[config.mk]
export PLATFORM = ihp-sg13g2
export DESIGN_NAME = decade_emitter_flat
export DESIGN_NICKNAME = d
export VERILOG_FILES = /design/src/rtl/decade_emitter_if.sv /design/src/rtl/decade_emitter.sv /design/src/flat_wrapper.sv
export SDC_FILE = /design/constraint.sdc
export NUM_CORES = 1
export LEC_CHECK = 0
export ABC_AREA = 1
export BUFFER_PORTS_ARGS = -buffer_cell sg13g2_buf_4
export CORE_MARGIN = 20
export CORE_UTILIZATION = 40
export DETAILED_ROUTE_END_ITERATION = 12
export PLACE_DENSITY = 0.71
export SKIP_LAST_GASP = 1
export SLEW_MARGIN = 20
export SYNTH_ARGS = -nofsm -noshare
export SYNTH_HDL_FRONTEND = slang
export SYNTH_SLANG_ARGS = --single-unit
export TNS_END_PERCENT = 1
[constraint.sdc]
create_clock -name i_clk -period 2 [get_ports i_clk]
set_input_delay 0.1 -clock i_clk [delete_from_list [all_inputs] [get_ports i_clk]]
set_output_delay 0.1 -clock i_clk [all_outputs]
set_load 0.05 [all_outputs]
[src/rtl/decade_emitter_if.sv]
// rtl/decade_emitter_if.sv - request and counter-strobe bundle for decade_emitter
interface decade_emitter_if;
  logic       i_start;
  logic [3:0] i_digit;
  logic [4:0] i_count;
  logic       o_clear;
  logic       o_advance;
  logic       o_busy;
  logic       o_done;
  logic [4:0] o_shadow;
  logic       o_digit_err;
  logic       o_check;

  modport master (
    output i_start, i_digit, i_count,
    input  o_clear, o_advance, o_busy, o_done, o_shadow, o_digit_err, o_check
  );

  modport slave (
    input  i_start, i_digit, i_count,
    output o_clear, o_advance, o_busy, o_done, o_shadow, o_digit_err, o_check
  );
endinterface

[src/rtl/decade_emitter.sv]
// rtl/decade_emitter.sv - clear + N advance pulse train with Johnson shadow; optional DECADE_EMITTER_CHECK_EN
module decade_emitter #(
  parameter int CLR_W = 1,
  parameter int ADV_W = 2,
  parameter int GAP   = 2
) (
  input  logic             i_clk,
  input  logic             i_reset,
  decade_emitter_if.slave  io_bus
);

  localparam int MAXW  = (CLR_W > ADV_W) ? ((CLR_W > GAP) ? CLR_W : GAP)
                                         : ((ADV_W > GAP) ? ADV_W : GAP);
  localparam int CNT_W = (MAXW > 1) ? $clog2(MAXW) : 1;

  typedef enum logic [2:0] {
    S_IDLE, S_CLEAR, S_SETTLE, S_PULSE, S_GAP, S_CHECK, S_DONE
  } state_t;

  state_t           r_state, w_next_state;
  logic [CNT_W-1:0] r_cnt, w_next_cnt;
  logic [3:0]       r_remaining, w_next_remaining;
  logic [4:0]       r_shadow, w_next_shadow;
  logic             r_clear, r_advance, r_busy, r_done, r_digit_err, r_check;
  logic             w_next_clear, w_next_advance, w_next_busy, w_next_done;
  logic             w_next_digit_err, w_next_check, w_accept;

`ifndef DECADE_EMITTER_CHECK_EN
  logic w_unused_count;
  assign w_unused_count = ^io_bus.i_count;
`endif

  // Next-state, phase counter and next values of every registered output.
  always_comb begin
    w_next_state     = r_state;
    w_next_cnt       = r_cnt + CNT_W'(1);
    w_next_remaining = r_remaining;
    w_next_digit_err = 1'b0;
    w_accept         = 1'b0;
    case (r_state)
      S_IDLE: begin
        w_next_cnt = '0;
        if (io_bus.i_start) begin
          if (io_bus.i_digit <= 4'd9) begin
            w_accept         = 1'b1;
            w_next_remaining = io_bus.i_digit;
            w_next_state     = S_CLEAR;
          end else begin
            w_next_digit_err = 1'b1;
          end
        end
      end
      S_CLEAR: begin
        if (r_cnt == CNT_W'(CLR_W - 1)) begin
          w_next_cnt   = '0;
          w_next_state = S_SETTLE;
        end
      end
      S_SETTLE: begin
        w_next_cnt   = '0;
        w_next_state = (r_remaining != 4'd0) ? S_PULSE : S_CHECK;
      end
      S_PULSE: begin
        if (r_cnt == CNT_W'(ADV_W - 1)) begin
          w_next_cnt       = '0;
          w_next_remaining = r_remaining - 4'd1;
          w_next_state     = S_GAP;
        end
      end
      S_GAP: begin
        if (r_cnt == CNT_W'(GAP - 1)) begin
          w_next_cnt   = '0;
          w_next_state = (r_remaining != 4'd0) ? S_PULSE : S_CHECK;
        end
      end
      S_CHECK: begin
        w_next_cnt   = '0;
        w_next_state = S_DONE;
      end
      S_DONE: begin
        w_next_cnt   = '0;
        w_next_state = S_IDLE;
      end
      default: begin
        w_next_cnt   = '0;
        w_next_state = S_IDLE;
      end
    endcase

    // Strobes are decoded from the next state so they leave flops directly.
    w_next_clear   = (w_next_state == S_CLEAR);
    w_next_advance = (w_next_state == S_PULSE);
    w_next_busy    = (w_next_state != S_IDLE) && (w_next_state != S_DONE);
    w_next_done    = (w_next_state == S_DONE);

    // Shadow zeroes while clearing and takes one Johnson step per pulse.
    w_next_shadow = r_shadow;
    if (w_next_state == S_CLEAR)
      w_next_shadow = 5'b00000;
    else if ((w_next_state == S_PULSE) && (r_state != S_PULSE))
      w_next_shadow = {r_shadow[3:0], ~r_shadow[4]};

`ifdef DECADE_EMITTER_CHECK_EN
    w_next_check = r_check;
    if (w_accept)
      w_next_check = 1'b0;
    else if ((r_state == S_CHECK) && (io_bus.i_count != r_shadow))
      w_next_check = 1'b1;
`else
    w_next_check = 1'b0;
`endif
  end

  // State and output registers; reset drops every strobe on the same edge.
  always_ff @(posedge i_clk) begin
    if (i_reset) begin
      r_state     <= S_IDLE;
      r_cnt       <= '0;
      r_remaining <= 4'd0;
      r_shadow    <= 5'b00000;
      r_clear     <= 1'b0;
      r_advance   <= 1'b0;
      r_busy      <= 1'b0;
      r_done      <= 1'b0;
      r_digit_err <= 1'b0;
      r_check     <= 1'b0;
    end else begin
      r_state     <= w_next_state;
      r_cnt       <= w_next_cnt;
      r_remaining <= w_next_remaining;
      r_shadow    <= w_next_shadow;
      r_clear     <= w_next_clear;
      r_advance   <= w_next_advance;
      r_busy      <= w_next_busy;
      r_done      <= w_next_done;
      r_digit_err <= w_next_digit_err;
      r_check     <= w_next_check;
    end
  end

  assign io_bus.o_clear     = r_clear;
  assign io_bus.o_advance   = r_advance;
  assign io_bus.o_busy      = r_busy;
  assign io_bus.o_done      = r_done;
  assign io_bus.o_shadow    = r_shadow;
  assign io_bus.o_digit_err = r_digit_err;
  assign io_bus.o_check     = r_check;

endmodule
[src/flat_wrapper.sv]
// flat-port wrapper written by rule: the top's interface ports become plain ports
module decade_emitter_flat 
#(
  parameter int CLR_W = 1,
  parameter int ADV_W = 2,
  parameter int GAP   = 2
)
  (i_clk, i_reset, io_bus_i_start, io_bus_i_digit, io_bus_i_count, io_bus_o_clear, io_bus_o_advance, io_bus_o_busy, io_bus_o_done, io_bus_o_shadow, io_bus_o_digit_err, io_bus_o_check);
  decade_emitter_if io_bus_i ();
  input  logic i_clk;
  input  logic i_reset;
  input wire logic [$bits(io_bus_i.i_start)-1:0] io_bus_i_start;
  input wire logic [$bits(io_bus_i.i_digit)-1:0] io_bus_i_digit;
  input wire logic [$bits(io_bus_i.i_count)-1:0] io_bus_i_count;
  output wire logic [$bits(io_bus_i.o_clear)-1:0] io_bus_o_clear;
  output wire logic [$bits(io_bus_i.o_advance)-1:0] io_bus_o_advance;
  output wire logic [$bits(io_bus_i.o_busy)-1:0] io_bus_o_busy;
  output wire logic [$bits(io_bus_i.o_done)-1:0] io_bus_o_done;
  output wire logic [$bits(io_bus_i.o_shadow)-1:0] io_bus_o_shadow;
  output wire logic [$bits(io_bus_i.o_digit_err)-1:0] io_bus_o_digit_err;
  output wire logic [$bits(io_bus_i.o_check)-1:0] io_bus_o_check;
  assign io_bus_i.i_start = io_bus_i_start;
  assign io_bus_i.i_digit = io_bus_i_digit;
  assign io_bus_i.i_count = io_bus_i_count;
  assign io_bus_o_clear = io_bus_i.o_clear;
  assign io_bus_o_advance = io_bus_i.o_advance;
  assign io_bus_o_busy = io_bus_i.o_busy;
  assign io_bus_o_done = io_bus_i.o_done;
  assign io_bus_o_shadow = io_bus_i.o_shadow;
  assign io_bus_o_digit_err = io_bus_i.o_digit_err;
  assign io_bus_o_check = io_bus_i.o_check;
  decade_emitter #(.CLR_W(CLR_W), .ADV_W(ADV_W), .GAP(GAP)) u_core (.i_clk(i_clk), .i_reset(i_reset), .io_bus(io_bus_i));
endmodule
# ---- Yosys cells after proc, flatten, opt, wreduce, memory -nomap -nowiden
# Index checks and enable logic that the tools add are counted.
dict set report classes {
  bitwise_logic 3
  n_addsub 2
  mux 15
  n_eq_ne 13
  magnitude_cmp 1
  n_reduce_logical 10
}
# cell n
set op_table {}
lappend op_table {{3-bit two-way mux} 6}
lappend op_table {{3-bit one-hot mux with 6 select lines} 1}
lappend op_table {{4-bit two-way mux} 3}
lappend op_table {{3-bit by 2-bit equality test with 1-bit output, second input constant} 3}
lappend op_table {{3-bit equality test, second input constant} 3}
lappend op_table {{4-bit one-hot mux with 2 select lines} 1}
lappend op_table {{3-bit by 1-bit equality test with 1-bit output, second input constant} 2}
lappend op_table {{4-bit less-or-equal comparator, second input constant} 1}
lappend op_table {{2-bit by 1-bit inequality test with 1-bit output, second input constant} 2}
lappend op_table {{4-bit AND reduction} 1}
lappend op_table {{4-bit nonzero test} 1}
lappend op_table {{2-bit OR reduction} 2}
lappend op_table {{4-bit by 1-bit subtractor with 4-bit output, second input constant} 1}
lappend op_table {{3-bit zero test} 1}
lappend op_table {{1-bit two-way mux} 3}
lappend op_table {{3-bit by 2-bit inequality test with 1-bit output, second input constant} 1}
lappend op_table {{3-bit inequality test, second input constant} 1}
lappend op_table {{1-bit NOT} 3}
lappend op_table {{3-bit nonzero test} 1}
lappend op_table {{3-bit OR reduction} 1}
lappend op_table {{1-bit logical AND} 2}
lappend op_table {{2-bit inequality test, second input constant} 1}
lappend op_table {{1-bit one-hot mux with 2 select lines} 1}
lappend op_table {{2-bit nonzero test} 1}
lappend op_table {{1-bit adder, second input constant} 1}
dict set report word_totals {
  ff_bits 18
  elab_cells 53
  inputBits 12
}

# ---- Logic depth before layout (Yosys ltp)
# Gate-level depths: netlist of the first run.
dict set report depth {
  ltp_word 6
  mapped_depth 9
  ltp_nobuf 9
}

# ---- Worst setup path after synthesis of the first run
# OpenSTA, ideal clock, no wires.
dict set report synth_path {
  path_type {register to register}
  from {register u_core.r_remaining[0]}
  to {register u_core.r_shadow[0], in the netlist u_core.io_bus.o_shadow[0]}
  t_arrival_ns 0.709
  path_stages_with_launch 7
  synth_period_minus_slack_ns 0.830
  setup_ns 0.121
  setup_slack_ns 1.170
  path_cell_list {dfrbpq_1 > nor2_2 > nand3_1 > nor2b_2 > nand2_2 > nand2_2 > nor2_1}
}
dict set report synth_between {
  elab_chain_len 6
}
# element line
set synth_rtl {}
lappend synth_rtl {{from (decl)} decade_emitter.sv:22} ;# logic [3:0] r_remaining, w_next_remaining;
lappend synth_rtl {{from (signal assigned)} decade_emitter.sv:130} ;# r_remaining <= w_next_remaining;
lappend synth_rtl {{4-bit nonzero test *} {decade_emitter.sv:61, decade_emitter.sv:73}}
lappend synth_rtl {{3-bit two-way mux *} {decade_emitter.sv:61, decade_emitter.sv:73}}
lappend synth_rtl {{3-bit two-way mux} decade_emitter.sv:71} ;# if (r_cnt == CNT_W'(GAP - 1)) begin
lappend synth_rtl {{3-bit one-hot mux with 6 select lines *} decade_emitter.sv:40} ;# case (r_state)
lappend synth_rtl {{3-bit by 1-bit equality test with 1-bit output / 3-bit by 2-bit equality test with 1-bit output (equally long branches)} {decade_emitter.sv:98, decade_emitter.sv:100}}
lappend synth_rtl {{2-bit OR reduction (no line) / 1-bit logical AND (equally long branches)} --}
lappend synth_rtl {{to (signal assigned)} decade_emitter.sv:131} ;# r_shadow <= w_next_shadow;
lappend synth_rtl {{to (decl)} decade_emitter.sv:23} ;# logic [4:0] r_shadow, w_next_shadow;
# Every way passes the cells marked *; elsewhere a longest branch is shown, timed or not.
# A chain may end at the register's enable or synchronous reset.

# ---- Worst setup path after layout of the first run
dict set report layout_path {
  from {register u_core.r_state[2]}
  to {register u_core.r_remaining[1]}
}
dict set report layout_between {
  elab_chain_len 3
}
# element line
set layout_rtl {}
lappend layout_rtl {{from (decl)} decade_emitter.sv:20} ;# state_t r_state, w_next_state;
lappend layout_rtl {{from (signal assigned)} decade_emitter.sv:128} ;# r_state <= w_next_state;
lappend layout_rtl {{3-bit by 2-bit equality test with 1-bit output / 3-bit zero test (equally long branches)} decade_emitter.sv:40}
lappend layout_rtl {{2-bit by 1-bit inequality test with 1-bit output (no line), or another cell as far along} --}
lappend layout_rtl {{4-bit AND reduction (no line)} --}
# Several ways; a longest one is shown, not always the timed one.

==> out/metrics.cfg, run 1 <==
[floorplanning]
start_util_pct=44.6
die_h_microns=107
io-pin-count=23
rows=16
n_tap_cell=0
placeableCoreArea_sq_mm=0.00401
chipWidth_microns=107
die_area_sq_mm=0.0114

[pwr]
total_power_w=0.000806
power.leakage_nw=122
ir_drop_v=0.00269
power.density_mw_per_mm2=369

[critical_path]
end_kind=register
cp_max_fo=7
path_class=reg2reg
worstPathRequired_ns=2.08
r2r_cells=7
worstPathArrival_ns=1.15
startpoint_type=register

[timing]
final.setup.tns_ns=0
tightest_slew_ns=0.289
setup_ws_ns=0.923
relSlewSlack_pct=88.5
drv_fanout=0
rsz0062_at_grt=no
drv_slew=0
fmax_mhz=928
setup_violations=0
timing.hold.ws_ns=0.0486
timing.final.crit_share_pct=53.9
fin_crit_ns=1.08
hold_violations=0
fin_skew_ns=0.00510

[final_layout]
drive_gt1_share_pct=19.5
postLayoutCoreUtil_pct=54.5
multi_input_area_sq_um=767
seqCellArea_sq_um=882
nets=181
synthToLayoutAreaGrowth_pct=22.1
nFillCells=236
antennaDiodeCount=0

[hold_path]
hp-class=in2reg
worstHoldPathCells=2

[grt]
grt_pass1_wl_microns=5010
gr-total-overflow=0
antenna_found_initial=0
grt_pass1_vias=889
grt_use_total_pct=4.14
grt_max_degree=9

[logic_synthesis]
syn_area_sq_mm=0.00179
ys_top_cells_by_area=dfrbpq_1, nand2_1, nor2_1
synth_top_area_cell=dfrbpq_1
synth-seq-cells=18
synth_cells=131
ys_seq_area_share_pct=49.3
yosysWarningCount=1
synth_cell_type_count=21
avgSynthCellArea_sq_um=13.6
synth_top_area_share_pct=49.3

[clock_tree]
clk_latency_ns=0.20
cts_resized=0
tritoncts=done
clkTransAtPathRegs_ns=0.06
clockRootBuffer=buf_2
cts_setup_buffers=0
clock_sinks=18
cts_made_buffers=5
cts.hold.buffers_added=0
clock_path_buffers=2
h-tree-depth=2

[flow_run]
cap_violations=0

[route]
first_pass_iters=4
drt_iter0_drc=51
antenna_left=0
vias_per_cell=4.99
wirelength_microns=2920
avgRoutedWirePerCell_microns=17.3
drc=0
vias=844

[run_status]
outcome=complete, no violations

[placed_design]
dp_slack_ns=0.934
portBuffers=16
gp_congestion=0.503
dp_hpwl_microns=2340

## cell families after synthesis
kind of cell	after synthesis	share of synthesized area [%]
AOI/OAI and AO/OA	17	8.93
xor gates and xnor gates	1	0.812
buffers and inverters	21	6.90
DFF	18	49.3
other	2	0.812
and+or+nand+nor	72	33.2
## sequential cells by signal, summed over array words and instances (netlist names)
name	flops
u_core.io_bus.o_done	1
u_core.io_bus.o_advance	1
u_core.io_bus.o_digit_err	1
u_core.r_state	3
u_core.io_bus.o_busy	1
u_core.r_remaining	4
u_core.io_bus.o_clear	1
u_core.io_bus.o_shadow	5
u_core.r_cnt	1
## layout make-up
cell class                      count  share of cell area, %
Clock inverter                      2                  0.499
Timing Repair Buffer               17                   11.0
Inverter                           18                   4.57
Multi-Input combinational cell     90                   35.2
Tie cell                           19                   6.32
Sequential cell                    18                   40.4
Clock buffer                        5                   2.08
## power breakdown
part           switching [W]  internal (W)
Sequential         0.0000162      0.000522
Clock              0.0000801     0.0000526
Combinational      0.0000848     0.0000502
Total               0.000181      0.000625
## final timing paths
check | startpoint | endpoint | slack (ns)
setup / recovery | u_core.r_state[2] | u_core.r_remaining[1] | 0.92
hold / removal | i_reset | u_core.r_cnt | 0.05
setup reg to reg | u_core.r_state[2] | u_core.r_remaining[1] | 0.92
hold reg to reg | u_core.io_bus.o_shadow[2] | u_core.io_bus.o_shadow[3] | 0.33
## synth_stat cells
library cell / instances
dfrbpq_1: 18
nor3_1: 3
nor2b_2: 2
nand2_2: 3
o21ai_1: 6
nor2b_1: 3
nor2_2: 4
nor4_1: 1
nand2_1: 27
xnor2_1: 1
inv_2: 1
inv_1: 17
nand3_1: 6
tielo: 1
a21oi_2: 1
a21oi_1: 10
nor2_1: 22
buf_1: 2
nor3_2: 1
tiehi: 1
buf_2: 1
## routing by layer
| metal | wire length [microns] | global-route usage [%] |
|---|---|---|
| Metal3 | 1330 | 6.40 |
| Metal2 | 1560 | 10.7 |
| Metal4 | 29 | 0 |
| Metal5 | 0 | 0 |
## placed cells by master, fill, tap and decap left out, types with 2 or more instances in the layout
cell      netlist  layout
a21oi_1        10      10
buf_2           1       5
buf_4           0      16
dfrbpq_1       18      18
inv_1          17      19
nand2_1        27      27
nand2_2         3       3
nand3_1         6       6
nor2_1         22      22
nor2_2          4       4
nor2b_1         3       3
nor2b_2         2       2
nor3_1          3       3
o21ai_1         6       6
tiehi           1      18
## worst max-delay path, cell delays in order (launching register included)
cell      delay, ns
dfrbpq_1       0.24
inv_2          0.06
nand3_1        0.25
inv_1          0.17
o21ai_1        0.08
o21ai_1        0.05
nor2_1         0.05
nor2_1         0.06
## through the flow
step / instances / instance area [sq um]
global route: 169 / 2180
detailed placement: 162 / 2130
floorplan: 148 / 1910
finish: 169 / 2180
global placement: 162 / 2130
CTS: 169 / 2180
No activity file was read; power rests on OpenSTA's default activity.
==> run 2: changes to the inputs <==
--- a/config.mk
+++ b/config.mk
@@ -5,12 +5,12 @@
 export SDC_FILE = /design/constraint.sdc
 export NUM_CORES = 1
 export LEC_CHECK = 0
-export ABC_AREA = 1
+export ABC_AREA = 0
 export BUFFER_PORTS_ARGS = -buffer_cell sg13g2_buf_4
 export CORE_MARGIN = 20
 export CORE_UTILIZATION = 40
 export DETAILED_ROUTE_END_ITERATION = 12
-export PLACE_DENSITY = 0.71
+export PLACE_DENSITY = 0.73
 export SKIP_LAST_GASP = 1
 export SLEW_MARGIN = 20
 export SYNTH_ARGS = -nofsm -noshare
==> constraint.sdc (replaced) <==
create_clock -name i_clk -period 0.9 [get_ports i_clk]
set_input_delay 0.045 -clock i_clk [delete_from_list [all_inputs] [get_ports i_clk]]
set_output_delay 0.045 -clock i_clk [all_outputs]
set_load 0.05 [all_outputs]
==> run 2 against run 1 <==
Against the previous run: the run now ends with negative setup slack unresolved; total power is 140% higher; sequential share of layout area is 3.9 points lower; hold slack better by 0.026 ns; critical path type unchanged; flip-flop and latch count stayed put; via count is 12% higher; largest power group unchanged.
==> out/metrics.cfg, run 2 <==
[floorplanning]
chipWidth_microns=109  ; was 107 microns
die_area_sq_mm=0.0118  ; was 0.0114 sq mm
io-pin-count=23  ; unchanged
rows=17  ; was 16
die_h_microns=109  ; was 107 microns
n_tap_cell=0  ; unchanged
placeableCoreArea_sq_mm=0.00438  ; was 0.00401 sq mm
start_util_pct=43.2  ; was 44.6%

[critical_path]
slowest_delay_ns=0.21  ; was 0.25 ns
worstPathArrival_ns=1.09  ; was 1.15 ns
slowest_stage=dfrbpq_1  ; was nand3_1
end_kind=register  ; unchanged
cp_max_fo=8  ; was 7
path_class=reg2reg  ; unchanged
r2r_slack_ns=-0.11  ; was 0.92 ns
startpoint_type=register  ; unchanged
worstPathRequired_ns=0.98  ; was 2.08 ns
critical_path.cell_chain=nand3b_1, buf_2, or2_1, a221oi_1, a21o_1  ; was inv_2, nand3_1, inv_1, o21ai_1, o21ai_1, nor2_1, nor2_1

[grt]
grt_max_degree=9  ; unchanged
antenna_found_initial=0  ; unchanged
gr-total-overflow=0  ; unchanged
grt_use_total_pct=4.13  ; was 4.14%
grt_pass1_vias=973  ; was 889
grt_pass1_wl_microns=5610  ; was 5010 microns

[flow_run]
cap_violations=0  ; unchanged

[route]
first_pass_iters=4  ; unchanged
drc=0  ; unchanged
wirelength_microns=3400  ; was 2920 microns
wl_metal3_microns=1330  ; about the same
vias_per_cell=5.28  ; was 4.99
vias=946  ; was 844
dr_wl_metal4_microns=89  ; was 29 microns
wl_metal2_microns=1980  ; was 1560 microns
avgRoutedWirePerCell_microns=19.0  ; was 17.3 microns
antenna_left=0  ; unchanged
drt_iter0_drc=80  ; was 51

[logic_synthesis]
yosys_most_used_dff=dfrbpq_1  ; unchanged
netlist_top_cells_count=dfrbpq_1, nor2_1, o21ai_1  ; was nand2_1, nor2_1, dfrbpq_1
synth_top_area_cell=dfrbpq_1  ; unchanged
synth_cells=118  ; was 131
syn_area_sq_mm=0.00189  ; was 0.00179 sq mm
synth_top_area_share_pct=46.6  ; was 49.3%
synth.most_common_cell=dfrbpq_1  ; was nand2_1
synth_cell_type_count=27  ; was 21
yosysWarningCount=1  ; unchanged
ys_top_cells_by_area=dfrbpq_1, mux2_1, nor2_1  ; was dfrbpq_1, nand2_1, nor2_1
synth-seq-cells=18  ; unchanged
avgSynthCellArea_sq_um=16.0  ; was 13.6 sq um
ys_seq_area_share_pct=46.6  ; was 49.3%

[final_layout]
antennaDiodeCount=0  ; unchanged
stdcell_area_sq_mm=0.00242  ; was 0.00218 sq mm
largest_reg_flops=5  ; unchanged
final_common_cell=buf_1  ; was nand2_1
nFillCells=263  ; was 236
mostFrequentLayoutCells=buf_1, tiehi, dfrbpq_1  ; was nand2_1, nor2_1, inv_1
multi_input_area_sq_um=869  ; was 767 sq um
postLayoutCoreUtil_pct=55.3  ; was 54.5%
stdcell_count=179  ; was 169
drive_gt1_share_pct=15.1  ; was 19.5%
nets=190  ; was 181
seqCellArea_sq_um=884  ; was 882 sq um
synthToLayoutAreaGrowth_pct=28.0  ; was 22.1%

[clock_tree]
cts_resized=1  ; was 0
h-tree-depth=2  ; unchanged
clockRootBuffer=buf_2  ; unchanged
cts_setup_buffers=0  ; unchanged
tritoncts=done  ; unchanged
clkTransAtPathRegs_ns=0.06  ; about the same
cts.hold.buffers_added=0  ; unchanged
clk_latency_ns=0.18  ; was 0.20 ns
cts_made_buffers=5  ; unchanged
clock_path_buffers=2  ; unchanged
clock_sinks=18  ; unchanged

[timing]
final.setup.tns_ns=-0.908  ; was 0 ns
tightest_slew_ns=0.200  ; was 0.289 ns
fmax_mhz=988  ; was 928 MHz
relSlewSlack_pct=92.0  ; was 88.5%
drv_slew=0  ; unchanged
setup_ws_ns=-0.112  ; was 0.923 ns
hold_violations=0  ; unchanged
fin_crit_ns=1.01  ; was 1.08 ns
rsz0062_at_grt=yes  ; was no
fin_skew_ns=0.0127  ; was 0.00510 ns
drv_fanout=0  ; unchanged
timing.final.crit_share_pct=112  ; was 53.9%
setup_violations=11  ; was 0

[run_status]
outcome=finished, violations left  ; was complete, no violations
violations=negative setup slack

[pwr]
power.leakage_nw=131  ; was 122 nW
power.density_mw_per_mm2=799  ; was 369 mW/mm^2
ir_drop_v=0.00650  ; was 0.00269 V

[hold_path]
hp-class=in2reg  ; unchanged

[placed_design]
post_dp_cell_area_sq_mm=0.00236  ; was 0.00213 sq mm
dp.cells=171  ; was 162
dp_hpwl_microns=2770  ; was 2340 microns
portBuffers=16  ; unchanged
gp_congestion=0.491  ; was 0.503

## run 2: cell types whose count changed in the layout (fill, tap and decap cells not counted), sizes merged, moves of 6 or more
cell,delta
buf,+28
nand2,-24
inv,-13
nor2,-13
a21oi,-7
and2,+7
mux2,+6
## run 2: where the power goes
| part | internal [W] | total, W | switching [W] |
|---|---|---|---|
| Clock | 0.000129 | 0.000301 | 0.000172 |
| Combinational | 0.000195 | 0.000432 | 0.000237 |
| Sequential | 0.00117 | 0.00120 | 0.0000313 |
| Total | 0.00149 | 0.00193 | 0.000440 |
## run 2: logic make-up after synthesis
| family | Yosys count | share of synthesized area [%] |
|---|---|---|
| AO/OA/AOI/OAI | 26 | 15.0 |
| buffers and inverters | 13 | 6.90 |
| flip-flops | 18 | 46.6 |
| multiplexers | 6 | 5.75 |
| other | 2 | 0.767 |
| AND/OR/NAND/NOR | 53 | 24.9 |
## run 2: layer usage
metal / global-route usage (%) / share of wire [%]
Metal2: 11.1 / 58
Metal3: 6.09 / 39
Metal4: 0 / 2.6
Metal5: 0 / 0
## run 2: final timing paths
check             cells after the start                     to             startpoint
setup / recovery                      5  u_core.r_remaining[3]      u_core.r_state[2]
hold / removal                        3  u_core.r_remaining[0]      io_bus_i_digit[0]
setup reg to reg                      5  u_core.r_remaining[3]      u_core.r_state[2]
hold reg to reg                       2  u_core.r_remaining[0]  u_core.r_remaining[0]
## run 2: cell type report
class | instances | share of cell area [%]
flip-flops and latches | 18 | 36.5
inverters | 5 | 1.12
repair buffers | 44 | 18.2
multi-input cells | 85 | 35.9
clock inverters | 2 | 0.449
tie cells | 19 | 5.69
clock buffers | 6 | 2.17
## run 2: stage by stage
| stage | hold slack, ns | power, W | worst slack [ns] |
|---|---|---|---|
| floorplan | 0.167 | 0.00153 | -0.0884 |
| global placement | 0.265 | 0.00163 | -0.0625 |
| detailed placement | 0.269 | 0.00165 | -0.0964 |
| CTS | 0.0666 | 0.00194 | -0.114 |
| global route | 0.0723 | 0.00203 | -0.190 |
| finish | 0.0742 | 0.00193 | -0.112 |
## run 2: worst max-delay path: cells and delay by family, from the launching register on
family | cells | cell delay, ns
and+or+nand+nor | 2 | 0.28
AOI/OAI and AO/OA | 2 | 0.27
DFF | 1 | 0.21
buffers and inverters | 1 | 0.14
==> run 3: changes to the inputs <==
--- a/config.mk
+++ b/config.mk
@@ -5,7 +5,7 @@
 export SDC_FILE = /design/constraint.sdc
 export NUM_CORES = 1
 export LEC_CHECK = 0
-export ABC_AREA = 0
+export ABC_AREA = 1
 export BUFFER_PORTS_ARGS = -buffer_cell sg13g2_buf_4
 export CORE_MARGIN = 20
 export CORE_UTILIZATION = 40
==> run 3 against run 2 <==
Against the previous run: the flow still finishes with violations (negative setup slack); global-route usage is 0.29 points higher; flip-flop and latch count stayed put; non-clock buffer count is 4 lower; register-to-register slack improved by 0.05 ns; sequential share of layout area rose by 0.43 points; clock power fell by 4%; utilization is 4.7 points higher; cell area is 0.75% lower; die area shrank 3.5%; largest power group unchanged.
==> out/metrics.cfg, run 3 (synthesis results as in run 1) <==
[critical_path]
r2r_cells=6  ; was 5
slowest_delay_ns=0.22  ; was 0.21 ns
path_class=reg2reg  ; unchanged
slowest_stage=dfrbpq_2  ; was dfrbpq_1
end_kind=register  ; unchanged
rr_endpoint=u_core.io_bus.o_shadow[3]  ; was u_core.r_remaining[3]
worstPathRequired_ns=0.97  ; was 0.98 ns
critical_path.cell_chain=buf_2, nor3_2, a21oi_2, nor2b_2, nand2_1, a21oi_1  ; was nand3b_1, buf_2, or2_1, a221oi_1, a21o_1
startpoint_type=register  ; unchanged
worstReg2RegStart=u_core.r_state[1]  ; was u_core.r_state[2]
cp_max_fo=6  ; was 8
startpoint=u_core.r_state[1]  ; was u_core.r_state[2]
r2r_slack_ns=-0.06  ; was -0.11 ns
worstPathArrival_ns=1.03  ; was 1.09 ns
crit_end=u_core.io_bus.o_shadow[3]  ; was u_core.r_remaining[3]

[final_layout]
mostFrequentLayoutCells=nand2_1, nor2_1, buf_1  ; was buf_1, tiehi, dfrbpq_1
synthToLayoutAreaGrowth_pct=34.5  ; was 28.0%
stdcell_area_sq_mm=0.00240  ; was 0.00242 sq mm
antennaDiodeCount=0  ; unchanged
largest_reg_flops=5  ; unchanged
final_common_cell=nand2_1  ; was buf_1
nets=204  ; was 190
drive_gt1_share_pct=26.0  ; was 15.1%
nFillCells=229  ; was 263
postLayoutCoreUtil_pct=60.0  ; was 55.3%

[clock_tree]
clk_latency_ns=0.19  ; was 0.18 ns
h-tree-depth=2  ; unchanged
clock_sinks=18  ; unchanged
cts_made_buffers=5  ; unchanged
clkTransAtPathRegs_ns=0.06  ; about the same
tritoncts=done  ; unchanged
clockRootBuffer=buf_2  ; unchanged
cts.hold.buffers_added=0  ; unchanged
clock_path_buffers=2  ; unchanged

[placed_design]
portBuffers=16  ; unchanged
post_dp_cell_area_sq_mm=0.00227  ; was 0.00236 sq mm
dp_hpwl_microns=2490  ; was 2770 microns
dp_slack_ns=-0.0500  ; was -0.0964 ns
gp_congestion=0.488  ; was 0.491

[floorplanning]
die_h_microns=107  ; was 109 microns
io-pin-count=23  ; unchanged
chipWidth_microns=107  ; was 109 microns
n_tap_cell=0  ; unchanged
die_area_sq_mm=0.0114  ; was 0.0118 sq mm
rows=16  ; was 17
placeableCoreArea_sq_mm=0.00401  ; was 0.00438 sq mm
start_util_pct=44.6  ; was 43.2%

[hold_path]
hp-class=in2reg  ; unchanged
worstHoldPathCells=2  ; was 3

[timing]
timing.final.crit_share_pct=107  ; was 112%
hold_violations=0  ; unchanged
fmax_mhz=1040  ; was 988 MHz
drv_fanout=0  ; unchanged
fin_skew_ns=0.0104  ; was 0.0127 ns
drv_slew=0  ; unchanged
setup_ws_ns=-0.0618  ; was -0.112 ns
relSlewSlack_pct=93.5  ; was 92.0%
rsz0062_at_grt=yes  ; unchanged
tightest_slew_ns=0.164  ; was 0.200 ns
fin_crit_ns=0.962  ; was 1.01 ns
setup_violations=10  ; was 11

[flow_run]
cap_violations=0  ; unchanged

[grt]
grt_max_degree=8  ; was 9
grt_pass1_vias=942  ; was 973
grt_use_total_pct=4.42  ; was 4.13%
gr-total-overflow=0  ; unchanged
antenna_found_initial=0  ; unchanged
grt_pass1_wl_microns=5390  ; was 5610 microns

[route]
wirelength_microns=3240  ; was 3400 microns
vias=927  ; was 946
wl_metal2_microns=1800  ; was 1980 microns
vias_per_cell=4.83  ; was 5.28
drc=0  ; unchanged
antenna_left=0  ; unchanged
first_pass_iters=4  ; unchanged
dr_wl_metal4_microns=132  ; was 89 microns
avgRoutedWirePerCell_microns=16.9  ; was 19.0 microns
drt_iter0_drc=86  ; was 80
wl_metal3_microns=1310  ; was 1330 microns

[pwr]
power.density_mw_per_mm2=771  ; was 799 mW/mm^2
power.leakage_nw=111  ; was 131 nW
total_power_w=0.00185  ; was 0.00193 W
ir_drop_v=0.00582  ; was 0.00650 V

[run_status]
outcome=finished, violations left  ; unchanged
violations=negative setup slack  ; unchanged

run 3: worst min path at each step:
stage	end	from
6_report	u_core.r_cnt	i_reset
5_1_grt	u_core.r_cnt	i_reset
4_1_cts	u_core.r_cnt	i_reset
3_5_place_dp	u_core.io_bus.o_done	i_reset
3_3_place_gp	u_core.io_bus.o_done	i_reset
2_1_floorplan	u_core.io_bus.o_shadow[0]	i_reset
run 3: per-layer routing:
metal | global-route usage [%] | up-vias | part of all wire [%]
Metal5 | 0 | - | 0
Metal4 | 0 | 0 | 4.1
Metal3 | 6.49 | 28 | 40
Metal2 | 11.9 | 381 | 56
Metal1 | - | 518 | -
run 3: what timing repair did:
item                                    4_1_cts  5_1_grt
endpoints found under the setup margin       10       14
pin swaps                                     3        4
hold endpoints to repair                      0        0
resized for setup                             5        9
setup buffers                                 1        4
run 3: final cells by class:
type	count	area, sq um	area share [%]
inverter	18	102	4.23
timing repair buffer	40	421	17.5
sequential	18	887	36.9
clock inverter	2	10.9	0.453
tie	19	138	5.74
multi-input combinational	90	800	33.3
clock buffer	5	45.4	1.89
run 3: power by group:
part           switching [W]  total [W]  internal [W]
combinational       0.000215   0.000368      0.000153
sequential         0.0000324    0.00120       0.00116
clock               0.000173   0.000290      0.000117
total               0.000420    0.00185       0.00143
run 3: critical path: cells and delay by family (launching register included):
family,cells,cell delay (ns)
compound gates,2,0.16
simple gates,3,0.38
buf+inv,1,0.09
flops,1,0.22
run 3: through the flow:
stage | TNS (ns) | hold slack, ns | std cells
6_report | -0.377 | 0.0212 | 192
5_1_grt | -1.20 | 0.00103 | 192
2_1_floorplan | 0 | 0.158 | 148
4_1_cts | -0.147 | 0.0149 | 188
3_5_place_dp | -0.222 | 0.221 | 180
3_3_place_gp | -0.0316 | 0.218 | 180
